--- src/rtl/usb_rx_unstuff_crc.sv ---
// USB receive back-end: removes stuffed bits from the NRZI-decoded stream, captures and checks
// the PID, shifts in the payload and verifies the CRC16 residual, then flags the packet as received.
module usb_rx_unstuff_crc #(
  parameter int unsigned DATA_BITS   = 64,
  parameter logic [15:0] CRC_RESIDUE = 16'h800D
) (
  input  logic                 clk,
  input  logic                 rst_n,
  input  logic                 s_in,
  input  logic                 start_unstuffer,
  input  logic                 end_unstuffer,
  input  logic                 pkt_rec,
  output logic                 pkt_status,
  output logic [7:0]           rc_hshake,
  output logic [DATA_BITS-1:0] rc_data,
  output logic                 PID_error,
  output logic                 rc_CRCerror
);

  localparam int unsigned PID_BITS = 8;
  localparam int unsigned CRC_BITS = 16;
  localparam int unsigned PKT_BITS = PID_BITS + DATA_BITS + CRC_BITS;
  localparam int unsigned CW       = $clog2(PKT_BITS + 1);

  localparam logic [CW-1:0] CNT_PID_LAST = CW'(PID_BITS - 1);
  localparam logic [CW-1:0] CNT_HSHAKE   = CW'(PID_BITS);
  localparam logic [CW-1:0] CNT_PAY_END  = CW'(PID_BITS + DATA_BITS);
  localparam logic [CW-1:0] CNT_PKT_END  = CW'(PKT_BITS);
  localparam logic [15:0]   CRC_POLY     = 16'h8005;

  typedef enum logic {US_IDLE, US_ACTIVE} us_state_t;
  typedef enum logic [1:0] {DEC_IDLE, DEC_PID, DEC_DATA, DEC_DONE} dec_state_t;

  // unstuffer -> decoder
  us_state_t  us_state;
  logic [2:0] ones_cnt;
  logic [3:0] pid_left;
  logic       stuff_viol;
  logic       ub_valid;
  logic       ub_bit;
  logic       ub_last;

  // decoder -> CRC stage
  dec_state_t    dec_state;
  logic [CW-1:0] bit_cnt;
  logic [7:0]    pid_next;
  logic          fw_valid;
  logic          fw_bit;
  logic          fw_payload;
  logic          dec_last;

  // CRC stage -> status
  logic [15:0] crc;
  logic        crc_last;
  logic        crc_fail;

  // The PID byte is passed straight through; the ones run that governs unstuffing starts
  // with the first payload bit.
  always_ff @(posedge clk or posedge rst_n) begin
    if (rst_n) begin
      us_state   <= US_IDLE;
      ones_cnt   <= '0;
      pid_left   <= '0;
      stuff_viol <= 1'b0;
      ub_valid   <= 1'b0;
      ub_bit     <= 1'b0;
      ub_last    <= 1'b0;
    end else begin
      ub_valid <= 1'b0;
      ub_last  <= 1'b0;
      if (start_unstuffer) begin
        us_state   <= US_ACTIVE;
        ones_cnt   <= '0;
        pid_left   <= 4'd8;
        stuff_viol <= 1'b0;
      end else if (us_state == US_ACTIVE) begin
        if (pid_left != '0) begin
          ub_valid <= 1'b1;
          ub_bit   <= s_in;
          pid_left <= pid_left - 4'd1;
        end else if (ones_cnt == 3'd6) begin
          ones_cnt <= '0;
          if (s_in) stuff_viol <= 1'b1;
        end else begin
          ub_valid <= 1'b1;
          ub_bit   <= s_in;
          ones_cnt <= s_in ? ones_cnt + 3'd1 : '0;
        end
        if (end_unstuffer) begin
          ub_last  <= 1'b1;
          us_state <= US_IDLE;
        end
      end
    end
  end

  assign pid_next = {rc_hshake[6:0], ub_bit};

  always_ff @(posedge clk or posedge rst_n) begin
    if (rst_n) begin
      dec_state  <= DEC_IDLE;
      bit_cnt    <= '0;
      rc_hshake  <= '0;
      PID_error  <= 1'b0;
      fw_valid   <= 1'b0;
      fw_bit     <= 1'b0;
      fw_payload <= 1'b0;
      dec_last   <= 1'b0;
    end else begin
      fw_valid <= 1'b0;
      dec_last <= 1'b0;
      if (start_unstuffer) begin
        dec_state <= DEC_PID;
        bit_cnt   <= '0;
        rc_hshake <= '0;
        PID_error <= 1'b0;
      end else begin
        case (dec_state)
          DEC_PID: begin
            if (ub_valid) begin
              rc_hshake <= pid_next;
              bit_cnt   <= bit_cnt + CW'(1);
              if (bit_cnt == CNT_PID_LAST) begin
                PID_error <= (pid_next[7:4] != ~pid_next[3:0]);
                dec_state <= DEC_DATA;
              end
            end
            if (ub_last) begin
              dec_state <= DEC_DONE;
              dec_last  <= 1'b1;
            end
          end
          DEC_DATA: begin
            // Bits beyond payload + CRC are dropped; the count saturates at the packet length.
            if (ub_valid && (bit_cnt < CNT_PKT_END)) begin
              fw_valid   <= 1'b1;
              fw_bit     <= ub_bit;
              fw_payload <= (bit_cnt < CNT_PAY_END);
              bit_cnt    <= bit_cnt + CW'(1);
            end
            if (ub_last) begin
              dec_state <= DEC_DONE;
              dec_last  <= 1'b1;
            end
          end
          default: ;
        endcase
      end
    end
  end

  always_ff @(posedge clk or posedge rst_n) begin
    if (rst_n) begin
      crc      <= '1;
      rc_data  <= '0;
      crc_last <= 1'b0;
    end else begin
      crc_last <= 1'b0;
      if (start_unstuffer) begin
        crc     <= '1;
        rc_data <= '0;
      end else begin
        if (fw_valid) begin
          crc <= {crc[14:0], 1'b0} ^ ((crc[15] ^ fw_bit) ? CRC_POLY : 16'h0000);
          if (fw_payload) rc_data <= {rc_data[DATA_BITS-2:0], fw_bit};
        end
        crc_last <= dec_last;
      end
    end
  end

  // Handshake packets carry no CRC; any other length short of a full data packet is an error.
  always_comb begin
    crc_fail = 1'b1;
    if (bit_cnt == CNT_HSHAKE)
      crc_fail = stuff_viol;
    else if (bit_cnt == CNT_PKT_END)
      crc_fail = (crc != CRC_RESIDUE) | stuff_viol;
  end

  always_ff @(posedge clk or posedge rst_n) begin
    if (rst_n) begin
      pkt_status  <= 1'b0;
      rc_CRCerror <= 1'b0;
    end else if (start_unstuffer) begin
      pkt_status  <= 1'b0;
      rc_CRCerror <= 1'b0;
    end else if (crc_last) begin
      pkt_status  <= 1'b1;
      rc_CRCerror <= crc_fail;
    end else if (pkt_rec) begin
      pkt_status  <= 1'b0;
    end
  end

endmodule

--- config.mk ---
export PLATFORM = asap7
export DESIGN_NAME = usb_rx_unstuff_crc
export DESIGN_NICKNAME = d
export VERILOG_FILES = /design/src/rtl/usb_rx_unstuff_crc.sv
export SDC_FILE = /design/constraint.sdc
export NUM_CORES = 1
export LEC_CHECK = 0
export ABC_AREA = 1
export BUFFER_PORTS_ARGS = -buffer_cell BUFx4_ASAP7_75t_R
export CORE_MARGIN = 2.5
export CORE_UTILIZATION = 59
export CORNER = WC
export DETAILED_ROUTE_END_ITERATION = 7
export GPL_TIMING_DRIVEN = 0
export PLACE_DENSITY = 0.88
export SYNTH_ARGS = -nofsm -noshare
export SYNTH_HDL_FRONTEND = slang
export SYNTH_SLANG_ARGS = --single-unit
export TNS_END_PERCENT = 20
--- constraint.sdc ---
# times in ps, capacitances in fF
create_clock -name clk -period 1160 [get_ports clk]
set_clock_uncertainty 15 [all_clocks]
set_input_delay 116 -clock clk [delete_from_list [all_inputs] [get_ports clk]]
set_output_delay 116 -clock clk [all_outputs]
set_load 2 [all_outputs]
==> results of run 1 <==
==> state kept, by name, indices dropped and copies added, names as in the netlist, 2 cells and up <==
name	flops
bit_cnt	7
crc	16
dec_state	2
ones_cnt	3
pid_left	4
rc_data	64
rc_hshake	8
==> per-stage QoR <==
stage	total power [mW]	cells	util [%]	setup slack (ps)
final	0.189	887	76.8	728
after global routing	0.195	887	76.8	713
after CTS	0.190	887	76.8	727
after detailed placement	0.0892	854	73.1	753
after global placement	0.0879	851	72.4	72.3
after floorplan	0.0850	685	-	276
==> report_power, final <==
group          switching [mW]  total [mW]  internal [mW]
sequential            0.00344      0.0649         0.0612
clock                  0.0394       0.101         0.0616
combinational          0.0145      0.0233        0.00792
total                  0.0573       0.189          0.131
==> worst reg2reg max path, delay by kind of cell, from the launching register on <==
kind	cells	stage delay, ps
buffers and inverters	2	96
DFF	1	109
AOI/OAI and AO/OA	1	45
and+or+nand+nor	2	109
==> layout make-up <==
class,instances,area [sq um]
plain buffers,85,6.39
clock buffers,22,4.20
clock inverters,10,0.846
fillers,579,32.0
inverters,111,5.04
multi-input cells,255,28.4
flip-flops and latches,117,44.4
well taps,86,2.51
tie cells,117,5.12
repair buffers,84,9.14
==> kinds of logic (layout without fill, tap and decap cells) <==
group | after synthesis | count (layout) | synth area share, %
AO/OA/AOI/OAI | 142 | 142 | 19.7
XOR/XNOR | 9 | 9 | 1.72
buffers and inverters | 196 | 312 | 13.5
flip-flops | 117 | 117 | 52.7
other | 1 | 117 | 0.0520
AND/OR/NAND/NOR | 104 | 104 | 12.3
==> cell usage after synthesis, types with 5 or more instances <==
cell / instances
NOR3x1: 7
BUFx3: 5
NAND2x1: 32
DFFASRHQNx1: 117
NAND3x1: 5
AND3x1: 6
INVx1: 105
OAI21x1: 24
NOR2x1: 31
XNOR2x2: 5
AOI21x1: 12
AND2x2: 8
OA21x2: 5
AO32x1: 58
AO22x1: 8
AO21x1: 17
AOI22x1: 14
OR3x1: 6
BUFx2: 78
==> path summary, 6_finish.rpt <==
path                            depth (start not counted)           end     startpoint
min in group clk                                        3      us_state  end_unstuffer
worst max register to register                          5   rc_data[27]       fw_valid
worst max-delay path                                    2  rc_hshake[0]   rc_hshake[0]
worst min register to register                          1      crc_last       dec_last
worst min-delay path                                    2   rc_data[37]          rst_n
max in group asynchronous                               4       crc[15]          rst_n
==> layer usage <==
layer	GRT usage (%)	vias up	routed length, um
M7	0	-	0
M6	0	0	0
M5	1.88	0	47
M4	2.98	52	225
M3	15.1	473	877
M2	16.0	3296	564
M1	-	2155	-
==> impl_metrics.env, run 1 <==
export IMPL_grtUsageTotal_pct=7.36
export IMPL_slowest_delay_ps=99
export IMPL_cts_tree="done"
export IMPL_status="finished, final reports clean"
export IMPL_synthCells=569
export IMPL_syn_area_per_cell_sq_um=0.148
export IMPL_clock_latency_ps=123
export IMPL_design_area_sq_um=106
export IMPL_powerDensity_nw_per_um2=1790
export IMPL_setup_viol=0
export IMPL_synth_area_top_cells="DFFASRHQNx1 (53%), AO32x1 (8.0%), BUFx2 (6.8%)"
export IMPL_synth_top_area_share_pct=52.7
export IMPL_slew_viol_final=0
export IMPL_drt_iter0_markers=229
export IMPL_r2r_setup_slack_ps=752
export IMPL_final_cell_mix="DFFASRHQNx1 (117), TIEHIx1 (117), INVx1 (104), BUFx4 (81), BUFx2 (80)"
export IMPL_core_area_sq_um=138
export IMPL_area_growth_pct=25.9
export IMPL_final_hold_violation_count=0
export IMPL_drive_gt1_share_pct=29.7
export IMPL_vias=5976
export IMPL_path_clk_slew_ps=21
export IMPL_ctsResizeCount=0
export IMPL_finalWorstPathRequiredPeriod_ps=432
export IMPL_cellLeakagePower_nw=1280
export IMPL_fin_hold_ws_ps=11.6
export IMPL_initial_core_util_pct=61.0
export IMPL_arrival_ps=301
export IMPL_synth_ff_type="DFFASRHQNx1"
export IMPL_globalplace_congestion=0.547
export IMPL_cts_setup_buffers=0
export IMPL_ys_seq_area_share_pct=52.7
export IMPL_fmax_mhz=2320
export IMPL_die_area_sq_um=287
export IMPL_io_buffers=80
export IMPL_final_net_count=794
export IMPL_relSlewSlack_pct=64.2
export IMPL_worst_setup_path_type="reg -> out"
export IMPL_synth_seq_cells=117
export IMPL_yosysTopAreaCell="DFFASRHQNx1"
export IMPL_cp_top_family="flip-flops"
export IMPL_finalSetupTns_ps=0
export IMPL_path_buf_inv=2
export IMPL_ios=81
export IMPL_routed_wl_um=1710
export IMPL_synthArstFlopShare_pct=100
export IMPL_ant_nets=0
export IMPL_rsz0062_at_grt="no"
export IMPL_root_buffer="BUFx4"
export IMPL_numCtsBuffers=17
export IMPL_num_rows=43
export IMPL_first_pass_iters=4
export IMPL_ys_types=32
export IMPL_cp_cell_sequence="INVx1 > BUFx4"
export IMPL_cp_data_required_time_ps=1029
export IMPL_crit_path_top_delay_cell="DFFASRHQNx1"
export IMPL_htree_levels=4
export IMPL_critPathLaunchType="flop"
export IMPL_synth_warnings=1
export IMPL_syn_area_sq_um=84.1
export IMPL_end_kind="primary output"
export IMPL_hold_path_class="in -> async"
export IMPL_routedWlPerCell_um=1.93
export IMPL_grt_pass1_vias=5524
export IMPL_vias_per_cell=6.74
export IMPL_antennaDiodeCount=0
export IMPL_dpl_hpwl_um=1300
export IMPL_crit_fanout=3
export IMPL_period_share_pct=37.2
export IMPL_postCtsHoldBufs=1
export IMPL_grt_start_max_net_pins=38
export IMPL_cap_violations=0
export IMPL_die_x_um=16.9
export IMPL_ir_drop_v=0.00117
export IMPL_die_h_um=16.9
export IMPL_max_slew_worst_pin_slew_ps=114
export IMPL_cts_sinks=117
export IMPL_grt_pass1_wl_um=2760
export IMPL_drcViolationCount=0
export IMPL_post_dp_cell_area_sq_um=101
export IMPL_overflow=0
export IMPL_cts_path_max_buffers=2
Power figures use the tool's default switching activity.
==> inputs of run 2 (changes only) <==
Clock period 1160 ps to 400 ps, I/O delays scaled along.
==> impl_metrics.env, run 2 (same netlist as run 1, synthesis figures left out) <==
export IMPL_area_growth_pct=27.7
export IMPL_die_area_sq_um=287
export IMPL_max_slew_worst_pin_slew_ps=256
export IMPL_cts_tree="done"
export IMPL_switching_power_mw=0.161
export IMPL_cellLeakagePower_nw=1300
export IMPL_dp_slack_ps=4.43
export IMPL_cap_violations=0
export IMPL_ant_nets=0
export IMPL_fillerInstances=557
export IMPL_final_hold_violation_count=0
export IMPL_die_x_um=16.9
export IMPL_vias_per_cell=6.61
export IMPL_largest_reg_flops=64
export IMPL_routed_wl_um=1730
export IMPL_grt_pass1_wl_um=2760
export IMPL_core_area_sq_um=138
export IMPL_top_register="rc_data"
export IMPL_p_clk_share_pct=55.1
export IMPL_r2r_setup_slack_ps=16
export IMPL_final_net_count=809
export IMPL_ios=81
export IMPL_cts_sinks=117
export IMPL_worst_setup_path_type="reg -> reg"
export IMPL_drt_iter0_markers=161
export IMPL_num_rows=43
export IMPL_drcViolationCount=0
export IMPL_r2r_cells=6
export IMPL_finalSetupTns_ps=0
export IMPL_path_clk_slew_ps=21
export IMPL_htree_levels=4
export IMPL_slowest_delay_ps=117
export IMPL_period_share_pct=96.1
export IMPL_path_buf_inv=2
export IMPL_final_setup_worst_slack_ps=15.7
export IMPL_p_int_mw=0.407
export IMPL_ir_drop_v=0.00298
export IMPL_finalNonFillerCells=902
export IMPL_grtUsageTotal_pct=7.40
export IMPL_combPwrFrac_pct=11.9
export IMPL_cp_cell_sequence="INVx2 > OAI21x1 > NAND2x2 > NAND2x2 > INVx4 > OAI21x1"
export IMPL_cp_top_family="flip-flops"
export IMPL_largest_registers="rc_data: 64 flops, crc: 16 flops, rc_hshake: 8 flops"
export IMPL_crit_fanout=9
export IMPL_overflow=0
export IMPL_fin_hold_ws_ps=11.6
export IMPL_dp_cells=853
export IMPL_final_cell_mix="DFFASRHQNx1 (117), TIEHIx1 (117), INVx1 (103), BUFx2 (96), BUFx4 (81)"
export IMPL_arrival_ps=456
export IMPL_initial_core_util_pct=61.0
export IMPL_clock_latency_ps=122
export IMPL_root_buffer="BUFx4"
export IMPL_dpl_hpwl_um=1250
export IMPL_die_h_um=16.9
export IMPL_globalplace_congestion=0.545
export IMPL_grt_pass1_vias=5523
export IMPL_cts_path_max_buffers=2
export IMPL_relSlewSlack_pct=20.0
export IMPL_antennaDiodeCount=0
export IMPL_first_pass_iters=3
export IMPL_io_buffers=80
export IMPL_end_kind="flop"
export IMPL_drive_gt1_share_pct=31.3
export IMPL_swShare_pct=28.2
export IMPL_hold_path_class="in -> async"
export IMPL_crit_path_top_delay_cell="DFFASRHQNx1"
export IMPL_cp_data_required_time_ps=472
export IMPL_vias=5958
export IMPL_status="finished, final reports clean"
export IMPL_pwr_share_seq_pct=33.0
export IMPL_finalWorstPathRequiredPeriod_ps=384
export IMPL_numCtsBuffers=17
export IMPL_r2r_start="bit_cnt[5]"
export IMPL_grt_start_max_net_pins=47
export IMPL_fmax_mhz=2600
export IMPL_setup_viol=0
export IMPL_rsz0062_at_grt="no"
export IMPL_multi_input_area_sq_um=28.4
export IMPL_critPathLaunchType="flop"
export IMPL_area_sequential_sq_um=44.4
export IMPL_routedWlPerCell_um=1.91
export IMPL_r2r_end="bit_cnt[6]"
export IMPL_slew_viol_final=0
export IMPL_powerDensity_nw_per_um2=5300
run 2: metal layers:
layer,track usage (%),wire (um),up-vias
M1,-,-,2185
M2,15.8,574,3293
M3,15.5,886,433
M4,2.84,220,47
M5,1.77,43,0
M6,0,0,0
M7,0,0,-
run 2: power by group through the flow:
| stage | Sequential, mW | Combinational, mW | Clock [mW] |
|---|---|---|---|
| final | 0.188 | 0.0677 | 0.314 |
| after global routing | 0.188 | 0.0714 | 0.326 |
| after CTS | 0.188 | 0.0668 | 0.315 |
| after detailed placement | 0.191 | 0.0648 | 0 |
| after global placement | 0.191 | 0.0615 | 0 |
| after floorplan | 0.190 | 0.0545 | 0 |
run 2: area by class of cell:
cell class | count | area share [%]
inverter | 111 | 4.72
timing repair buffer | 99 | 9.45
sequential | 117 | 41.3
clock inverter | 5 | 0.366
tap | 86 | 2.33
tie | 117 | 4.76
multi-input combinational | 255 | 26.4
clock buffer | 27 | 4.72
buffer | 85 | 5.94
run 2: worst min-delay path, cell delays in order:
cell,delay [ps]
BUFx2,23
BUFx4,37
BUFx2,33
INVx5,15
BUFx16f,35
run 2: worst max-delay path by stage:
stage               cells after the start          to  slack [ps]        from
floorplan                               6  bit_cnt[4]          33  bit_cnt[3]
global placement                        2      crc[4]         -10       rst_n
detailed placement                      6  bit_cnt[3]           4  bit_cnt[3]
CTS                                     6  bit_cnt[6]         0.2  bit_cnt[3]
global route                            6  bit_cnt[6]           4  bit_cnt[5]
finish                                  6  bit_cnt[6]          16  bit_cnt[5]
run 2: stage by stage:
stage	power, mW	utilization (%)	instance area, sq um
floorplan	0.245	-	89.2
CTS	0.570	77.8	107
detailed placement	0.256	73.0	101
finish	0.569	77.9	107
global placement	0.253	72.4	99.9
global route	0.586	77.9	107
run 2: timing repair:
action	4_1_cts	5_1_grt
endpoints found under the setup margin	1	8
gates resized for setup	1	1
endpoints found under the hold margin	46	0
hold buffers	14	0
cloned	0	0
setup buffers	0	3
pin swaps	0	0
==> inputs of run 3 (changes only) <==
Settings changed: CORE_ASPECT_RATIO set to 0.9, HOLD_SLACK_MARGIN set to 2.0.
==> impl_metrics.env, run 3 (same netlist as run 1, synthesis figures left out) <==
export IMPL_status="finished, final reports clean"
export IMPL_cp_top_family="flip-flops"
export IMPL_grt_pass1_vias=5446
export IMPL_dp_slack_ps=4.60
export IMPL_cts_path_max_buffers=2
export IMPL_ios=81
export IMPL_relSlewSlack_pct=33.9
export IMPL_cap_violations=0
export IMPL_slowest_delay_ps=120
export IMPL_die_area_sq_um=287
export IMPL_top_register="rc_data"
export IMPL_post_dp_cell_area_sq_um=101
export IMPL_largest_reg_flops=64
export IMPL_globalplace_congestion=0.570
export IMPL_drive_gt1_share_pct=31.1
export IMPL_final_net_count=809
export IMPL_cp_data_required_time_ps=473
export IMPL_num_rows=41
export IMPL_path_clk_slew_ps=21
export IMPL_final_setup_worst_slack_ps=11.1
export IMPL_io_buffers=80
export IMPL_grt_pass1_wl_um=2720
export IMPL_rsz0062_at_grt="no"
export IMPL_ant_nets=0
export IMPL_end_kind="flop"
export IMPL_fmax_mhz=2570
export IMPL_design_area_sq_um=107
export IMPL_area_growth_pct=27.5
export IMPL_routedWlPerCell_um=1.88
export IMPL_arrival_ps=462
export IMPL_vias=5917
export IMPL_ir_drop_v=0.00298
export IMPL_die_h_um=16.3
export IMPL_cts_tree="done"
export IMPL_antennaDiodeCount=0
export IMPL_fin_util_pct=77.4
export IMPL_hold_path_class="in -> reg"
export IMPL_final_cell_mix="DFFASRHQNx1 (117), TIEHIx1 (117), INVx1 (104), BUFx2 (97), BUFx4 (81)"
export IMPL_setup_viol=0
export IMPL_slew_viol_final=0
export IMPL_grtUsageTotal_pct=7.28
export IMPL_clock_latency_ps=123
export IMPL_grt_start_max_net_pins=45
export IMPL_crit_path_top_delay_cell="DFFASRHQNx1"
export IMPL_cts_sinks=117
export IMPL_dpl_hpwl_um=1240
export IMPL_numCtsBuffers=17
export IMPL_vias_per_cell=6.59
export IMPL_routed_wl_um=1690
export IMPL_htree_levels=4
export IMPL_overflow=0
export IMPL_crit_fanout=9
export IMPL_drcViolationCount=0
export IMPL_cp_cell_sequence="INVx2 > OAI21x1 > NAND2x2 > NAND2x2 > INVx4 > OAI21x1"
export IMPL_core_area_sq_um=139
export IMPL_cellLeakagePower_nw=1300
export IMPL_powerDensity_nw_per_um2=5290
export IMPL_initial_core_util_pct=60.7
export IMPL_critPathLaunchType="flop"
export IMPL_path_buf_inv=2
export IMPL_final_hold_violation_count=0
export IMPL_worst_setup_path_type="reg -> reg"
export IMPL_root_buffer="BUFx4"
export IMPL_largest_registers="rc_data: 64 flops, crc: 16 flops, rc_hshake: 8 flops"
export IMPL_finalPower_mw=0.567
export IMPL_max_slew_worst_pin_slew_ps=212
export IMPL_finalWorstPathRequiredPeriod_ps=389
export IMPL_period_share_pct=97.2
export IMPL_drt_iter0_markers=147
export IMPL_first_pass_iters=4
export IMPL_die_x_um=17.6
## run 3: worst paths after layout
| check | from | endpoint | slack, ps | depth (start not counted) |
|---|---|---|---|---|
| max reg2reg | bit_cnt[5] | bit_cnt[4] | 11 | 6 |
| min in group asynchronous | rst_n | rc_data[22] | 34 | 6 |
| max | bit_cnt[5] | bit_cnt[4] | 11 | 6 |
| min reg2reg | dec_last | crc_last | 60 | 1 |
| max in group asynchronous | rst_n | ones_cnt[0] | 223 | 6 |
| min | start_unstuffer | rc_data[63] | 20 | 5 |
## run 3: stage by stage
stage | std cells | hold slack [ps] | TNS (ps)
floorplan | 685 | 17.5 | 0
global placement | 847 | 51.5 | -107
detailed placement | 849 | 51.6 | 0
CTS | 895 | 8.05 | 0
global route | 898 | 13.8 | 0
finish | 898 | 19.6 | 0
## run 3: layer usage
metal  vias to the layer above  track usage, %  part of all wire, %  wire [um]
M7                           -               0                    0          0
M6                           0               0                    0          0
M5                           0            1.46                  2.1         35
M4                          47            3.42                   14        245
M3                         483            14.9                   50        843
M2                        3202            15.8                   33        566
M1                        2185               -                    -          -
## run 3: what timing repair did
action / CTS / global route
resized for setup: 1 / 0
setup buffers: 0 / 2
endpoints found under the hold margin: 41 / 2
endpoints found under the setup margin: 48 / 7
hold buffers: 14 / 1
## run 3: report_power, final
| part | internal (mW) | switching, mW | leakage, nW |
|---|---|---|---|
| Clock | 0.203 | 0.109 | 107 |
| Sequential | 0.178 | 0.0103 | 239 |
| Combinational | 0.0242 | 0.0423 | 957 |
## run 3: cell type report
type / count / area [sq um]
clock buffers: 27 / 5.00
well taps: 82 / 2.39
repair buffers: 99 / 10.2
flip-flops and latches: 117 / 44.4
fillers: 589 / 31.4
tie cells: 117 / 5.12
plain buffers: 85 / 6.39
multi-input cells: 255 / 28.4
inverters: 111 / 5.06
clock inverters: 5 / 0.394
## run 3: worst register-to-register path, stage delays in order (launching register included)
cell and delay (ps):
DFFASRHQNx1 120, INVx2 44, OAI21x1 37, NAND2x2 43
NAND2x2 50, INVx4 25, OAI21x1 22
